**src/rtl/sort_pkg.sv**
```systemverilog
// Shared types and helpers for the sort/scan block family.
// State encoding and a constant clog2 used for port sizing.
package sort_pkg;

  typedef enum logic [1:0] {
    IDLE = 2'd0,
    SCAN = 2'd1,
    DONE = 2'd2
  } state_t;

  function automatic int clog2(input int v);
    int r;
    r = 0;
    while ((1 << r) < v) r++;
    return r;
  endfunction

endpackage

```
**src/rtl/max_cmp.sv**
```systemverilog
// Signed compare-and-select of two tagged samples.
// b wins only when strictly greater, so ties keep a.
module max_cmp #(
  parameter int BIT_W = 10,
  parameter int IDX_W = 4
) (
  input  logic [BIT_W-1:0] a,
  input  logic [IDX_W-1:0] a_idx,
  input  logic [BIT_W-1:0] b,
  input  logic [IDX_W-1:0] b_idx,
  output logic [BIT_W-1:0] win,
  output logic [IDX_W-1:0] win_idx
);

  logic b_gt;

  assign b_gt    = $signed(b) > $signed(a);
  assign win     = b_gt ? b : a;
  assign win_idx = b_gt ? b_idx : a_idx;

endmodule

```
**src/rtl/array_max_scan.sv**
```systemverilog
// Sequential signed max/argmax over a captured flat array,
// one sample per cycle, with a valid/ready result handshake.
module array_max_scan
  import sort_pkg::*;
#(
  parameter int BIT_W = 10,
  parameter int LEN   = 16,
  localparam int IDX_W = (clog2(LEN) < 1) ? 1 : clog2(LEN)
) (
  input  logic                 clk,
  input  logic                 rst,
  input  logic [BIT_W*LEN-1:0] arr_in,
  input  logic                 start,
  output logic                 busy,
  output logic [BIT_W-1:0]     max_val,
  output logic [IDX_W-1:0]     max_idx,
  output logic                 out_valid,
  input  logic                 out_ready
);

  localparam logic [IDX_W-1:0] LAST = IDX_W'(LEN - 1);
  localparam logic [IDX_W-1:0] ONE  = IDX_W'(1);

  state_t                 state;
  state_t                 nxt_state;
  logic [BIT_W*LEN-1:0]   snap;
  logic [IDX_W-1:0]       cnt;
  logic [BIT_W-1:0]       cur;
  logic [BIT_W-1:0]       win;
  logic [IDX_W-1:0]       win_idx;
  logic                   cap;
  logic                   step;
  logic                   last;

  assign cur  = snap[32'(cnt) * BIT_W +: BIT_W];
  assign last = (cnt == LAST);

  max_cmp #(
    .BIT_W (BIT_W),
    .IDX_W (IDX_W)
  ) u_cmp (
    .a       (max_val),
    .a_idx   (max_idx),
    .b       (cur),
    .b_idx   (cnt),
    .win     (win),
    .win_idx (win_idx)
  );

  always_comb begin
    nxt_state = state;
    cap       = 1'b0;
    step      = 1'b0;
    unique case (state)
      IDLE: begin
        if (start) begin
          cap       = 1'b1;
          nxt_state = (LEN == 1) ? DONE : SCAN;
        end
      end
      SCAN: begin
        step = 1'b1;
        if (last) nxt_state = DONE;
      end
      DONE: begin
        if (out_ready) begin
          if (start) begin
            cap       = 1'b1;
            nxt_state = (LEN == 1) ? DONE : SCAN;
          end else begin
            nxt_state = IDLE;
          end
        end
      end
      default: nxt_state = IDLE;
    endcase
  end

  always_ff @(posedge clk or posedge rst) begin
    if (rst) state <= IDLE;
    else     state <= nxt_state;
  end

  always_ff @(posedge clk or posedge rst) begin
    if (rst) begin
      snap    <= '0;
      cnt     <= '0;
      max_val <= '0;
      max_idx <= '0;
    end else if (cap) begin
      snap    <= arr_in;
      max_val <= arr_in[BIT_W-1:0];
      max_idx <= '0;
      cnt     <= ONE;
    end else if (step) begin
      max_val <= win;
      max_idx <= win_idx;
      if (!last) cnt <= cnt + ONE;
    end
  end

  assign busy      = (state != IDLE);
  assign out_valid = (state == DONE);

endmodule

```
**config.mk**
```make
export PLATFORM = ihp-sg13g2
export DESIGN_NAME = array_max_scan
export DESIGN_NICKNAME = d
export VERILOG_FILES = /design/src/rtl/sort_pkg.sv /design/src/rtl/max_cmp.sv /design/src/rtl/array_max_scan.sv
export SDC_FILE = /design/constraint.sdc
export NUM_CORES = 1
export LEC_CHECK = 0
export BUFFER_PORTS_ARGS = -buffer_cell sg13g2_buf_2
export CAP_MARGIN = 20
export CORE_MARGIN = 24
export CORE_UTILIZATION = 50
export CTS_BUF_LIST = sg13g2_buf_16
export DETAILED_ROUTE_END_ITERATION = 8
export PLACE_DENSITY = 0.78
export SYNTH_ARGS = -nofsm -noshare
export SYNTH_HDL_FRONTEND = slang
export SYNTH_SLANG_ARGS = --single-unit
export TNS_END_PERCENT = 20
```
**constraint.sdc**
```tcl
create_clock -name clk -period 4.05 [get_ports clk]
set_input_delay 0.81 -clock clk [delete_from_list [all_inputs] [get_ports clk]]
set_output_delay 0.81 -clock clk [all_outputs]
set_load 0.005 [all_outputs]
```
Word level (Yosys, flattened, before mapping)
Cells that the tools add are included.
Widths: inputs -> output; s select.
- memories kept: 0
- logic and storage cells: 41
- bits in writable memories: 0
- output and inout port bits: 16
- latch bits: 0
- bits in registers: 180
- bits in read-only memories: 0
- shift-type cells: 1
- multipliers: 1
- equal/unequal tests: 7
- magnitude comparators: 1
- $add $sub $neg: 1
- bitwise operators: 0
- muxes and demuxes: 18
- divide/modulo/power cells: 0
- reductions and logical operators: 7
- operators by type and width (kind ; number):
    $shiftx 160x9->10 ; 1
    $mux 10 ; 3
    $mux 4 ; 6
    $gt 10x10->1 ; 1
    $mul 4x3->7 const B ; 1
    $mux 2 ; 3
    $ne 2x2->1 const B ; 3
    $pmux 2 s3 ; 1
    $reduce_bool 2->1 ; 3
    $add 4x1->4 const B ; 1
    $eq 4x4->1 const B ; 1
    $mux 1 ; 4
    $reduce_and 2->1 ; 2
    $reduce_and 3->1 ; 1
    $eq 2x1->1 const B ; 1
    $eq 2x2->1 const B ; 1
    $logic_not 2->1 ; 1
    $ne 2x1->1 const B ; 1
    $pmux 1 s2 ; 1

Logic depth before layout (Yosys ltp)
Gate-level depths: netlist of the first run.
- word-level depth: 6
- depth in mapped cells: 14
- mapped depth without buffers: 9

Cells and area by module
From an unflattened synthesis of the first run, not the netlist that was laid out.
- cells, all modules: 713
- area total of the unflattened synthesis: 17033.5 um^2
- by module, submodules not included (module ; sequential area each (um^2) ; times used ; cells an instance ; area each (um^2)):
    array_max_scan ; 8818.0 ; 1 ; 564 ; 15605.6
    max_cmp ; 0.0 ; 1 ; 149 ; 1427.9

Least setup slack after synthesis of the first run
No wires, ideal clock.
- kind: register -> register
- start: reg cnt[3]
- end: reg max_val[1]
- path slack: 2275 ps
- buffers on the path: 3
- library setup time: 127 ps
- cell stages (with the launch flop): 13
- period minus slack after synthesis: 1775 ps
- arrival time: 1648 ps
- cell sequence: dfrbpq_1 buf_16 mux4_1 mux2_1 mux2_2 nand2b_2 and4_1 a221oi_1 or4_2 buf_2 buf_8 nand3b_1 nand3_1
- longest elaborated chain between the ends: 5
- elaborated cells on any way between the ends: 8
- ends and longest elaborated chain (element ; RTL line ; text):
    from (decl) ; array_max_scan.sv:27 ; logic [IDX_W-1:0] cnt;
    from (signal assigned) ; array_max_scan.sv:98 ; if (!last) cnt <= cnt + ONE;
    $mul 4x3->7 (*) ; array_max_scan.sv:35 ; assign cur = snap[32'(cnt) * BIT_W +: BIT_W];
    $shiftx 160x9->10 (*) ; array_max_scan.sv:35 ;
    $gt 10x10->1 / $mux 10 (equally long branches) ; max_cmp.sv:17, max_cmp.sv:18 ;
    $reduce_bool 2->1 (no line) / $mux 10 (equally long branches) ; n/a ;
    $reduce_and 2->1 (no line) / $mux 10 (equally long branches) ; n/a ;
    to (signal assigned) ; array_max_scan.sv:92 ; max_val <= arr_in[BIT_W-1:0];
    to (signal assigned) ; array_max_scan.sv:96 ; max_val <= win;
    to (decl) ; array_max_scan.sv:15 ; output logic [BIT_W-1:0] max_val,
Mark *: on every way between the ends. The rest lies on a longest branch, timed or not. The select of a mux whose other input is x is not followed.
A chain may end at the register's enable or synchronous reset.

Final worst setup path of the first run
- start: reg cnt[1]
- end: reg max_idx[1]
- longest elaborated chain between the ends: 5
- elaborated cells on any way between the ends: 8
- ends and longest elaborated chain (element ; RTL line ; text):
    $mul 4x3->7 ; array_max_scan.sv:35 ;
    $shiftx 160x9->10 ; array_max_scan.sv:35 ;
    $gt 10x10->1 ; max_cmp.sv:17 ; assign b_gt = $signed(b) > $signed(a);
    $reduce_bool 2->1 (no line) ; n/a ;
    $reduce_and 2->1 (no line) ; n/a ;
    to (signal assigned) ; array_max_scan.sv:97 ; max_idx <= win_idx;
    to (decl) ; array_max_scan.sv:16 ; output logic [IDX_W-1:0] max_idx,
Several ways; a longest one is shown, not always the timed one. The select of a mux whose other input is x is not followed.

==> impl_summary.txt, run 1 <==
----------------------------------------------------
[Pwr]
  Portion of total power attributed to combinational logic ... 30.2%
  Worst ir drop on vdd ... 6490 uV
  Cell Pwr Density ... roughly 470 mW/mm^2
  Clock network fraction of design power ... 26.1%
  Leakage power ... 0.895 uW
  Net load switching power ... 2310 uW
  Internal Dissipation ... 6970 uW
  Switching portion of total power ... 24.9%
  Relative contribution of sequential cells to total power ... 43.7%

[Critical path]
  Kind of start point of the critical path ... register
  Worst EP required ... between 4 and 5 ns
  Peak per-stage delay on the critical path ... 0.33 ns
  CP most frequent cell ... buf_1
  Crit path arrival time ... 2.87 ns
  Slowest-stage cell, CP ... buf_1
  Nature of the critical path endpoint ... register
  Worst-path maximum fanout ... 8
  Critical path class ... register to register
  Cell chain of the critical path ... buf_1 -> buf_1 -> mux4_1 -> mux2_1 -> mux2_2 -> o21ai_1 -> a21o_1 -> a221oi_1 -> nor4_2 -> buf_1 -> o21ai_1 -> a21oi_1

[Placed design]
  Half-perimeter wire length of the detailed placement result ... 27.9 mm
  Last weighted congestion value of the routability-driven placer ... 0.580
  Port Buffer Count ... 179
  Post-place setup slack ... 1.42 ns

[STA]
  Unrepaired setup endpoints after global routing ... no
  Period utilisation layout ... 67.1%
  Worst-case clock skew ... roughly 0.016 ns
  Total setup violations reported at the end of the flow ... 0
  Final Hold Viols ... 0
  Number of max-fanout violations in the final report ... 1
  Achievable Freq ... about 370 MHz
  Max-slew violation count ... 0
  Least-Margin Pin Slew ... 0.349 ns
  Relative slew slack ... 86.1%
  Final worst slack ... 1.33 ns
  Total Neg Setup Slack ... 0 ns
  Fin crit period ... 2.72 ns

[Synthesis]
  Largest cells by area after synthesis ... dfrbpq_1 (55%), mux2_1 (20%), mux4_1 (8.8%)
  Post-synth net total ... 782
  Number of distinct library cells after synthesis ... 36
  Yosys synthesis warning count ... 1
  Share of Yosys cell area claimed by the top area cell type ... between 50 and 60%
  Register bit total from synthesis ... 180
  Cell type with the highest aggregate area in the netlist ... dfrbpq_1
  Cell count after synthesis ... 618
  Post-synthesis instance area ... 0.0160 mm^2
  Part of the Yosys area used for sequential elements ... a little under three fifths
  Mean area per synthesized cell ... 25.9 um^2
  Commonest register cell after synthesis ... dfrbpq_1

[CTS]
  Gates resized, CTS repair ... 0
  Worst-path clk slew ... 0.02 ns
  Clock Sink Count ... 180
  Hold-fix buffers, CTS ... 0
  Insertion delay to the later sink of the worst-skew pair ... around 0.3 ns
  TritonCTS clock tree ... done
  Worst-case clock buffer depth ... 3
  Root buffer selected by CTS ... buf_16
  Number of post-CTS setup repair buffers ... 0
  Number of clock buffers inserted by TritonCTS ... 49
  Level count of the clock H-tree ... 5

[Global route]
  Remaining Overflow, GRT ... 0
  Antenna violations before repair ... 0
  GR Util All Layers ... 8.93%
  Wire length of the first global-routing pass ... roughly 50 mm
  Number of global-route vias before repair ... 6525
  Largest net degree at the start of global routing ... 17

[Run status]
  Run status ... finished, violations left
  Violations in the final reports ... max-fanout violations

[Layout]
  Number of diodes ... 0
  Fraction of layout instances using a drive strength above 1 ... a little over a quarter
  Fillcell total ... 1408
  Area Overhead vs Synth ... 22.8%
  Nets@finish ... 1048

[Floorplanning]
  Core Footprint ... 0.0310 mm^2
  # Taps ... 0
  Width of the die ... between 200 and 250 um
  Initial standard-cell utilization of the core ... between 50% and 60%
  Row count ... 46
  I/O Pins ... 180
  Die Footprint ... 0.0514 mm^2
  Die span in y ... 227 um

[Detailed routing]
  Aggregate routed wire length ... 34.8 mm
  Detailed Route Iter0 Violations ... 305
  Residual antenna-violating net count after detailed routing ... 0
  Vias/cell ... 6.70
  Remaining DRCs ... 0
  Routed via count ... ~6000
  Initial DRT Pass Iterations ... 4
  Detailed-route wire length per cell ... 38.9 um

[Hold path]
  Hold/Removal Path Class ... register to register

[Run]
  Max-cap check violation count ... 0

----------------------------------------------------
==> per-stage QoR <==
stage | cells | instance area, um^2 | total power, uW | hold slack [ns] | utilization [%]
floorplan | 618 | 16000 | 6430 | 0.276 | -
global placement | 833 | 17300 | 6720 | 0.290 | 55.9
detailed placement | 833 | 17300 | 6810 | 0.292 | 55.9
CTS | 894 | 19600 | 9270 | 0.299 | 63.2
global route | 894 | 19600 | 9660 | 0.317 | 63.2
finish | 894 | 19600 | 9280 | 0.300 | 63.2
==> power groups by stage <==
stage / logic, uW / clock network [uW] / registers (uW)
finish: 2800 / 2420 / 4050
global route: 3030 / 2510 / 4130
CTS: 2790 / 2430 / 4060
detailed placement: 2750 / 0 / 4060
global placement: 2670 / 0 / 4050
floorplan: 2550 / 0 / 3890
==> cell type report <==
| class | instances | area, um^2 | area share (%) |
|---|---|---|---|
| multi-input cells | 377 | 6220 | 31.7 |
| inverters | 18 | 105 | 0.536 |
| repair buffers | 258 | 2200 | 11.2 |
| flip-flops and latches | 180 | 8820 | 44.9 |
| clock inverters | 12 | 65.3 | 0.333 |
| clock buffers | 49 | 2220 | 11.3 |
==> final timing paths <==
kind / end / startpoint / slack [ns] / depth (start not counted)
max: max_idx[1] / cnt[1] / 1.33 / 12
min: snap[5] / snap[5] / 0.30 / 2
max reg2reg: max_idx[1] / cnt[1] / 1.33 / 12
min reg2reg: snap[5] / snap[5] / 0.30 / 2
max in group asynchronous: snap[73] / rst / 2.30 / 6
min in group asynchronous: snap[118] / rst / 0.81 / 2
==> worst max-delay path, delay by kind of cell (launching register included) <==
family	cells	cell delay (ns)
multiplexers	3	0.60
AO/OA/AOI/OAI	5	0.57
AND/OR/NAND/NOR	1	0.33
buffers and inverters	3	0.82
flip-flops	1	0.26
==> cells by family (layout without fill, tap and decap cells) <==
family	Yosys count	in the layout	share of synthesized area, %
simple gates	105	105	5.91
xor+xnor	2	2	0.182
buf+inv	61	337	5.90
compound gates	49	49	3.06
flops	180	180	55.2
mux	221	221	29.8
==> placed cells by master, fill, tap and decap left out, types with 4 or more instances in the layout <==
cell type,instances
o21ai_1,27
nor3_1,7
mux2_2,5
and2_1,12
nand2b_1,5
nand2_1,20
nor2_1,17
buf_1,78
dfrbpq_1,180
buf_2,180
mux2_1,179
buf_16,49
a21oi_1,11
inv_1,28
nor2b_1,5
mux4_1,37
a21o_1,4
nand3_1,26
==> layer usage <==
| layer | vias to the layer above | routed length, um | track usage, % |
|---|---|---|---|
| Metal3 | 111 | 16100 | 14.8 |
| Metal2 | 2894 | 17800 | 21.6 |
| Metal4 | 0 | 875 | 0 |
| Metal5 | - | 0 | 0 |
| Metal1 | 2981 | - | - |
==> Yosys cell counts, types with 2 or more instances <==
cell,n
nor3_1,7
a21oi_2,2
and2_1,12
a21oi_1,11
nand2b_1,5
inv_1,17
buf_1,20
nand3_1,26
o21ai_1,27
a21o_1,4
mux2_1,179
a22oi_1,2
nor2_1,17
mux2_2,5
nor2b_1,5
buf_2,3
xnor2_1,2
dfrbpq_1,180
nand2_1,20
a221oi_1,3
buf_8,11
nor3_2,2
buf_16,9
mux4_1,37
==> registers in the layout, indices dropped and copies added (netlist names) <==
name and flops:
max_idx 4, max_val 10, cnt 4, state 2, snap 160
Power figures use the tool's default switching activity.
==> run 2, diff against run 1 <==
==> constraint.sdc (replaced) <==
create_clock -name clk -period 2.3 [get_ports clk]
set_input_delay 0.46 -clock clk [delete_from_list [all_inputs] [get_ports clk]]
set_output_delay 0.46 -clock clk [all_outputs]
set_load 0.005 [all_outputs]
==> run 2 against run 1 <==
Compared with the run above:
- the flow still finishes with violations (max-fanout violations)
- combinational power rose by 81%
- clock skew fell by 0.0045 ns
- hold slack improved by 0.0048 ns
- flip-flop and latch count did not move
- via count rose by 1.2%
- largest cell class unchanged
- routed wire length rose by 0.88%
- clock-buffer cell count did not move
- largest power group unchanged
- highest routed layer is now Metal5
- core utilization rose by 0.85 points
- die area did not move
==> impl_summary.txt, run 2 (synthesized netlist as in run 1, its figures left out) <==
----------------------------------------------------
[Run status]
  Run status ... finished, violations left (unchanged)
  Violations in the final reports ... max-fanout violations (unchanged)

[Floorplanning]
  # Taps ... 0 (unchanged)
  Initial standard-cell utilization of the core ... 51.5% (unchanged)
  Width of the die ... 227 um (unchanged)
  Row count ... 46 (unchanged)
  Die span in y ... 227 um (unchanged)
  Core Footprint ... 0.0310 mm^2 (unchanged)
  Die Footprint ... 0.0514 mm^2 (unchanged)
  I/O Pins ... 180 (unchanged)

[Critical path]
  Worst EP required ... 2.46 ns (was 4.20 ns)
  Kind of start point of the critical path ... register (unchanged)
  Launch instance of the worst register-to-register path ... cnt[0] (was cnt[1])
  Cell chain of the critical path ... buf_1 -> buf_1 -> mux2_1 -> mux2_2 -> nor3_1 -> a21o_1 -> a221oi_1 -> or4_2 -> buf_1 -> nand3_1 -> nand3_1 (was buf_1 -> buf_1 -> mux4_1 -> mux2_1 -> mux2_2 -> o21ai_1 -> a21o_1 -> a221oi_1 -> nor4_2 -> buf_1 -> o21ai_1 -> a21oi_1)
  Slowest-stage cell, CP ... or4_2 (was buf_1)
  Worst-path maximum fanout ... 8 (unchanged)
  Crit path arrival time ... 2.25 ns (was 2.87 ns)
  Dominant delay contributor by cell family on the critical path ... simple AND/OR/NAND/NOR gates (was buffers and inverters)
  Peak per-stage delay on the critical path ... 0.33 ns (about the same)
  Nature of the critical path endpoint ... register (unchanged)
  Crit path launch ... cnt[0] (was cnt[1])
  CP Buf/Inv Count ... 3 (unchanged)
  Critical path class ... register to register (unchanged)
  CP most frequent cell ... buf_1 (unchanged)

[Hold path]
  Hold/Removal Path Class ... register to register (unchanged)
  Critical hold path startpoint ... snap[1] (was snap[5])

[STA]
  Total Neg Setup Slack ... 0 ns (unchanged)
  Achievable Freq ... 478 MHz (was 368 MHz)
  Worst Hold Slack ... 0.305 ns (was 0.300 ns)
  Max-slew violation count ... 0 (unchanged)
  Period utilisation layout ... 91.0% (was 67.1%)
  Final Hold Viols ... 0 (unchanged)
  Fin crit period ... 2.09 ns (was 2.72 ns)
  Total setup violations reported at the end of the flow ... 0 (unchanged)
  Relative slew slack ... 89.9% (was 86.1%)
  Least-Margin Pin Slew ... 0.253 ns (was 0.349 ns)
  Unrepaired setup endpoints after global routing ... no (unchanged)
  Worst-case clock skew ... 0.0111 ns (was 0.0156 ns)
  Number of max-fanout violations in the final report ... 1 (unchanged)

[Detailed routing]
  DR WL Metal4 ... 645 um (was 875 um)
  Detailed Route Iter0 Violations ... 314 (was 305)
  Aggregate routed wire length ... 35.1 mm (was 34.8 mm)
  Vias/cell ... 6.64 (was 6.70)
  Residual antenna-violating net count after detailed routing ... 0 (unchanged)
  Wire length on Metal2 ... 17.8 mm (about the same)
  Initial DRT Pass Iterations ... 4 (unchanged)
  Routed via count ... 6058 (was 5986)
  Remaining DRCs ... 0 (unchanged)
  Metal3 wire len ... 16.5 mm (was 16.1 mm)
  Detailed-route wire length per cell ... 38.4 um (was 38.9 um)

[Layout]
  Leading cell type in the layout, fill and taps excluded ... buf_2
  Number of diodes ... 0 (unchanged)
  Leading cell types in the layout, fill and taps excluded ... buf_2 (190), mux2_1 (179), dfrbpq_1 (177) (was dfrbpq_1 (180), buf_2 (180), mux2_1 (179))
  Area Overhead vs Synth ... 24.5% (was 22.8%)
  Max FFs per register ... 160 (unchanged)
  Nets@finish ... 1067 (was 1048)
  Register with the highest flop count ... snap (unchanged)
  Largest registers ... snap x160, max_val x10 (unchanged)
  Fraction of layout instances using a drive strength above 1 ... 29.2% (was 27.4%)

[Global route]
  GR Util All Layers ... 9.05% (was 8.93%)
  Number of global-route vias before repair ... 6594 (was 6525)
  Remaining Overflow, GRT ... 0 (unchanged)
  Largest net degree at the start of global routing ... 17 (unchanged)
  Antenna violations before repair ... 0 (unchanged)
  Wire length of the first global-routing pass ... 51.8 mm (was 51.1 mm)

[CTS]
  Root buffer selected by CTS ... buf_16 (unchanged)
  Level count of the clock H-tree ... 5 (unchanged)
  Insertion delay to the later sink of the worst-skew pair ... 0.29 ns (was 0.30 ns)
  Clock Sink Count ... 180 (unchanged)
  TritonCTS clock tree ... done (unchanged)
  Worst-path clk slew ... 0.02 ns (about the same)
  Worst-case clock buffer depth ... 3 (unchanged)
  Number of clock buffers inserted by TritonCTS ... 49 (unchanged)
  Number of post-CTS setup repair buffers ... 0 (unchanged)

[Pwr]
  Cell Pwr Density ... 827 mW/mm^2 (was 473 mW/mm^2)
  Worst ir drop on vdd ... 12200 uV (was 6490 uV)
  Leakage power ... 0.889 uW (was 0.895 uW)

[Run]
  Max-cap check violation count ... 0 (unchanged)

[Placed design]
  Port Buffer Count ... 179 (unchanged)
  Last weighted congestion value of the routability-driven placer ... 0.584 (was 0.580)
  Half-perimeter wire length of the detailed placement result ... 28.2 mm (was 27.9 mm)

----------------------------------------------------
-- run 2: final cells by class --
| cell class | count | area (um^2) |
|---|---|---|
| clock buffers | 49 | 2220 |
| clock inverters | 12 | 65.3 |
| fillers | 1379 | 11200 |
| inverters | 18 | 105 |
| multi-input cells | 377 | 6220 |
| flip-flops and latches | 180 | 8820 |
| repair buffers | 277 | 2460 |
-- run 2: worst register-to-register path: cells and delay by family, from the launching register on --
| kind | cells | stage delay (ns) |
|---|---|---|
| mux | 2 | 0.38 |
| simple gates | 4 | 0.62 |
| compound gates | 2 | 0.22 |
| buf+inv | 3 | 0.56 |
| flops | 1 | 0.19 |
-- run 2: through the flow --
step                power (uW)  std cells  area [um^2]  util (%)  setup WS (ns)
floorplan                11300        618        16000         -         0.0776
global placement         12000        852        17600      56.7          0.182
detailed placement       12200        852        17600      56.7          0.101
CTS                      16500        913        19900      64.1          0.107
global route             17200        913        19900      64.1         0.0325
finish                   16500        913        19900      64.1          0.207
-- run 2: metal layers --
layer	vias up	global-route usage [%]	part of all wire [%]
Metal4	4	0	1.8
Metal3	128	15.3	47
Metal2	2904	21.5	51
Metal1	3022	-	-
Metal5	-	0	0.094
-- run 2: power breakdown --
part / switching [uW] / internal, uW / total, uW
combinational: 2210 / 2860 / 5070
clock: 1170 / 3100 / 4270
sequential: 687 / 6440 / 7120
-- run 2: what timing repair did --
action / in CTS / in global routing
resized for setup: 0 / 4
hold buffers: 0 / 0
endpoints found under the setup margin: 0 / 8
-- run 2: worst paths after layout --
kind                       cells past startpoint          to  slack, ns
hold reg to reg                                2     snap[1]       0.30
setup reg to reg                              11  max_val[2]       0.21
hold / removal                                 2     snap[1]       0.30
min in group asynchronous                      2   snap[156]       0.47
max in group asynchronous                      5    snap[71]       1.11
setup / recovery                              11  max_val[2]       0.21
==> run 3, diff against run 2 <==
--- a/config.mk
+++ b/config.mk
@@ -7,7 +7,7 @@
 export LEC_CHECK = 0
 export BUFFER_PORTS_ARGS = -buffer_cell sg13g2_buf_2
 export CAP_MARGIN = 20
-export CORE_MARGIN = 24
+export CORE_MARGIN = 30
 export CORE_UTILIZATION = 50
 export CTS_BUF_LIST = sg13g2_buf_16
 export DETAILED_ROUTE_END_ITERATION = 8
==> run 3 against run 2 <==
Compared with the run above:
- the flow still finishes with violations (max-fanout violations)
- sequential power shrank 0.6%
- setup slack lost 0.021 ns
- register-to-register slack lost 0.02 ns
- clock skew shrank 0.0069 ns
- flip-flop and latch count is the same
- sequential share of layout area grew 0.074 points
- largest cell class unchanged
- highest routed layer is now Metal4
- routed wire length is essentially flat
- non-clock buffer count shrank 1
- cell count shrank 0.11%
==> impl_summary.txt, run 3 (synthesized netlist as in run 1, its figures left out) <==
----------------------------------------------------
[Run status]
  Run status ... finished, violations left (unchanged)
  Violations in the final reports ... max-fanout violations (unchanged)

[Detailed routing]
  Detailed-route wire length per cell ... 38.5 um (was 38.4 um)
  Initial DRT Pass Iterations ... 4 (unchanged)
  DR WL Metal4 ... 586 um (was 645 um)
  Metal3 wire len ... 16.6 mm (was 16.5 mm)
  Residual antenna-violating net count after detailed routing ... 0 (unchanged)
  Vias/cell ... 6.40 (was 6.64)
  Routed via count ... 5836 (was 6058)
  Remaining DRCs ... 0 (unchanged)
  Aggregate routed wire length ... 35.1 mm (about the same)
  Wire length on Metal2 ... 17.9 mm (was 17.8 mm)
  Detailed Route Iter0 Violations ... 231 (was 314)

[CTS]
  Worst-case clock buffer depth ... 3 (unchanged)
  Root buffer selected by CTS ... buf_16 (unchanged)
  Insertion delay to the later sink of the worst-skew pair ... 0.29 ns (about the same)
  Clock Sink Count ... 180 (unchanged)
  Number of clock buffers inserted by TritonCTS ... 49 (unchanged)
  Level count of the clock H-tree ... 5 (unchanged)
  Worst-path clk slew ... 0.02 ns (about the same)
  TritonCTS clock tree ... done (unchanged)
  Hold-fix buffers, CTS ... 0 (unchanged)
  Number of post-CTS setup repair buffers ... 0 (unchanged)

[Layout]
  Register with the highest flop count ... snap (unchanged)
  Max FFs per register ... 160 (unchanged)
  Nets@finish ... 1066 (was 1067)
  Number of diodes ... 0 (unchanged)
  Leading cell types in the layout, fill and taps excluded ... buf_2 (193), dfrbpq_1 (180), mux2_1 (179) (was buf_2 (190), mux2_1 (179), dfrbpq_1 (177))
  Fillcell total ... 1453 (was 1379)
  Fraction of layout instances using a drive strength above 1 ... 28.8% (was 29.2%)
  Leading cell type in the layout, fill and taps excluded ... buf_2 (unchanged)
  Area Overhead vs Synth ... 24.2% (was 24.5%)
  Largest registers ... snap x160, max_val x10 (unchanged)

[Floorplanning]
  Width of the die ... 239 um (was 227 um)
  Die Footprint ... 0.0570 mm^2 (was 0.0514 mm^2)
  Die span in y ... 239 um (was 227 um)
  # Taps ... 0 (unchanged)
  Initial standard-cell utilization of the core ... 50.5% (was 51.5%)
  I/O Pins ... 180 (unchanged)
  Core Footprint ... 0.0316 mm^2 (was 0.0310 mm^2)
  Row count ... 47 (was 46)

[Global route]
  Remaining Overflow, GRT ... 0 (unchanged)
  Largest net degree at the start of global routing ... 17 (unchanged)
  Wire length of the first global-routing pass ... 51.4 mm (was 51.8 mm)
  Number of global-route vias before repair ... 6481 (was 6594)
  Antenna violations before repair ... 0 (unchanged)
  GR Util All Layers ... 8.15% (was 9.05%)

[Placed design]
  Last weighted congestion value of the routability-driven placer ... 0.570 (was 0.584)
  Post-place setup slack ... 0.151 ns (was 0.101 ns)
  Port Buffer Count ... 179 (unchanged)
  Half-perimeter wire length of the detailed placement result ... 28.1 mm (was 28.2 mm)

[STA]
  Relative slew slack ... 89.0% (was 89.9%)
  Max-slew violation count ... 0 (unchanged)
  Worst-case clock skew ... 0.00412 ns (was 0.0111 ns)
  Achievable Freq ... 473 MHz (was 478 MHz)
  Period utilisation layout ... 91.9% (was 91.0%)
  Total setup violations reported at the end of the flow ... 0 (unchanged)
  Final Hold Viols ... 0 (unchanged)
  Least-Margin Pin Slew ... 0.276 ns (was 0.253 ns)
  Final worst slack ... 0.186 ns (was 0.207 ns)
  Number of max-fanout violations in the final report ... 1 (unchanged)
  Unrepaired setup endpoints after global routing ... no (unchanged)
  Fin crit period ... 2.11 ns (was 2.09 ns)
  Total Neg Setup Slack ... 0 ns (unchanged)

[Pwr]
  Relative contribution of sequential cells to total power ... 43.0% (was 43.3%)
  Cell Pwr Density ... 830 mW/mm^2 (was 827 mW/mm^2)
  Portion of total power attributed to combinational logic ... 31.0% (was 30.8%)
  Internal Dissipation ... 12400 uW (about the same)
  Clock network fraction of design power ... 26.0% (was 25.9%)
  Leakage power ... 0.918 uW (was 0.889 uW)
  Switching portion of total power ... 24.5% (was 24.7%)
  Net load switching power ... 4040 uW (was 4060 uW)
  Worst ir drop on vdd ... 23200 uV (was 12200 uV)

[Critical path]
  Kind of start point of the critical path ... register (unchanged)
  Worst-path maximum fanout ... 8 (unchanged)
  Worst EP required ... 2.46 ns (about the same)
  Nature of the critical path endpoint ... register (unchanged)
  Crit path arrival time ... 2.27 ns (was 2.25 ns)
  Critical path class ... register to register (unchanged)
  Worst Reg2Reg Path Length in Cells ... 12 (was 11)

[Hold path]
  Hold/Removal Path Class ... register to register (unchanged)
  Cell depth of the worst min-delay path ... 2 (unchanged)

[Run]
  Max-cap check violation count ... 0 (unchanged)

----------------------------------------------------
## run 3: worst paths after layout
kind	from	to	slack, ns
setup / recovery	cnt[1]	max_idx[1]	0.19
hold / removal	snap[3]	snap[3]	0.30
setup reg to reg	cnt[1]	max_idx[1]	0.19
hold reg to reg	snap[3]	snap[3]	0.30
max in group asynchronous	rst	snap[61]	1.15
min in group asynchronous	rst	snap[108]	0.56
## run 3: metrics by stage
step	utilization [%]	power (uW)	hold WS (ns)	instance area [um^2]	cells
finish	62.7	16500	0.300	19800	912
global route	62.7	17200	0.322	19800	912
CTS	62.7	16500	0.301	19800	912
detailed placement	55.5	12200	0.291	17600	851
global placement	55.5	12100	0.288	17600	851
floorplan	-	11300	0.276	16000	618
## run 3: power by group through the flow
stage	Sequential [uW]	Combinational, uW	Clock (uW)
after CTS	7110	5090	4310
after global placement	7120	4970	0
after detailed placement	7120	5050	0
after global routing	7220	5550	4440
final	7080	5110	4280
after floorplan	6840	4490	0
## run 3: repair_timing
action	in CTS	in global routing
gates resized for setup	0	3
endpoints found under the hold margin	0	0
endpoints found under the setup margin	0	7
## run 3: cell type report
type                            count  area (um^2)  area share (%)
Inverter                           18          105           0.530
Multi-Input combinational cell    377         6220            31.3
Clock buffer                       49         2220            11.2
Timing Repair Buffer              276         2420            12.2
Clock inverter                     12         65.3           0.329
Sequential cell                   180         8820            44.4
## run 3: critical path, cell delays in order (launching register included)
cell and delay (ns):
dfrbpq_1 0.29, buf_2 0.22, buf_2 0.17, mux2_1 0.18, mux4_1 0.21, a22oi_1 0.11
nor2_1 0.05, nor2_1 0.07, nor3_2 0.07, nor4_2 0.26, buf_2 0.19, o21ai_1 0.08
a21oi_1 0.08
## run 3: routing by layer
layer	track usage (%)	share of wire, %	up-vias
Metal5	0	0	-
Metal4	0.0980	1.7	0
Metal3	14.0	47	89
Metal2	19.1	51	2724
Metal1	-	-	3023
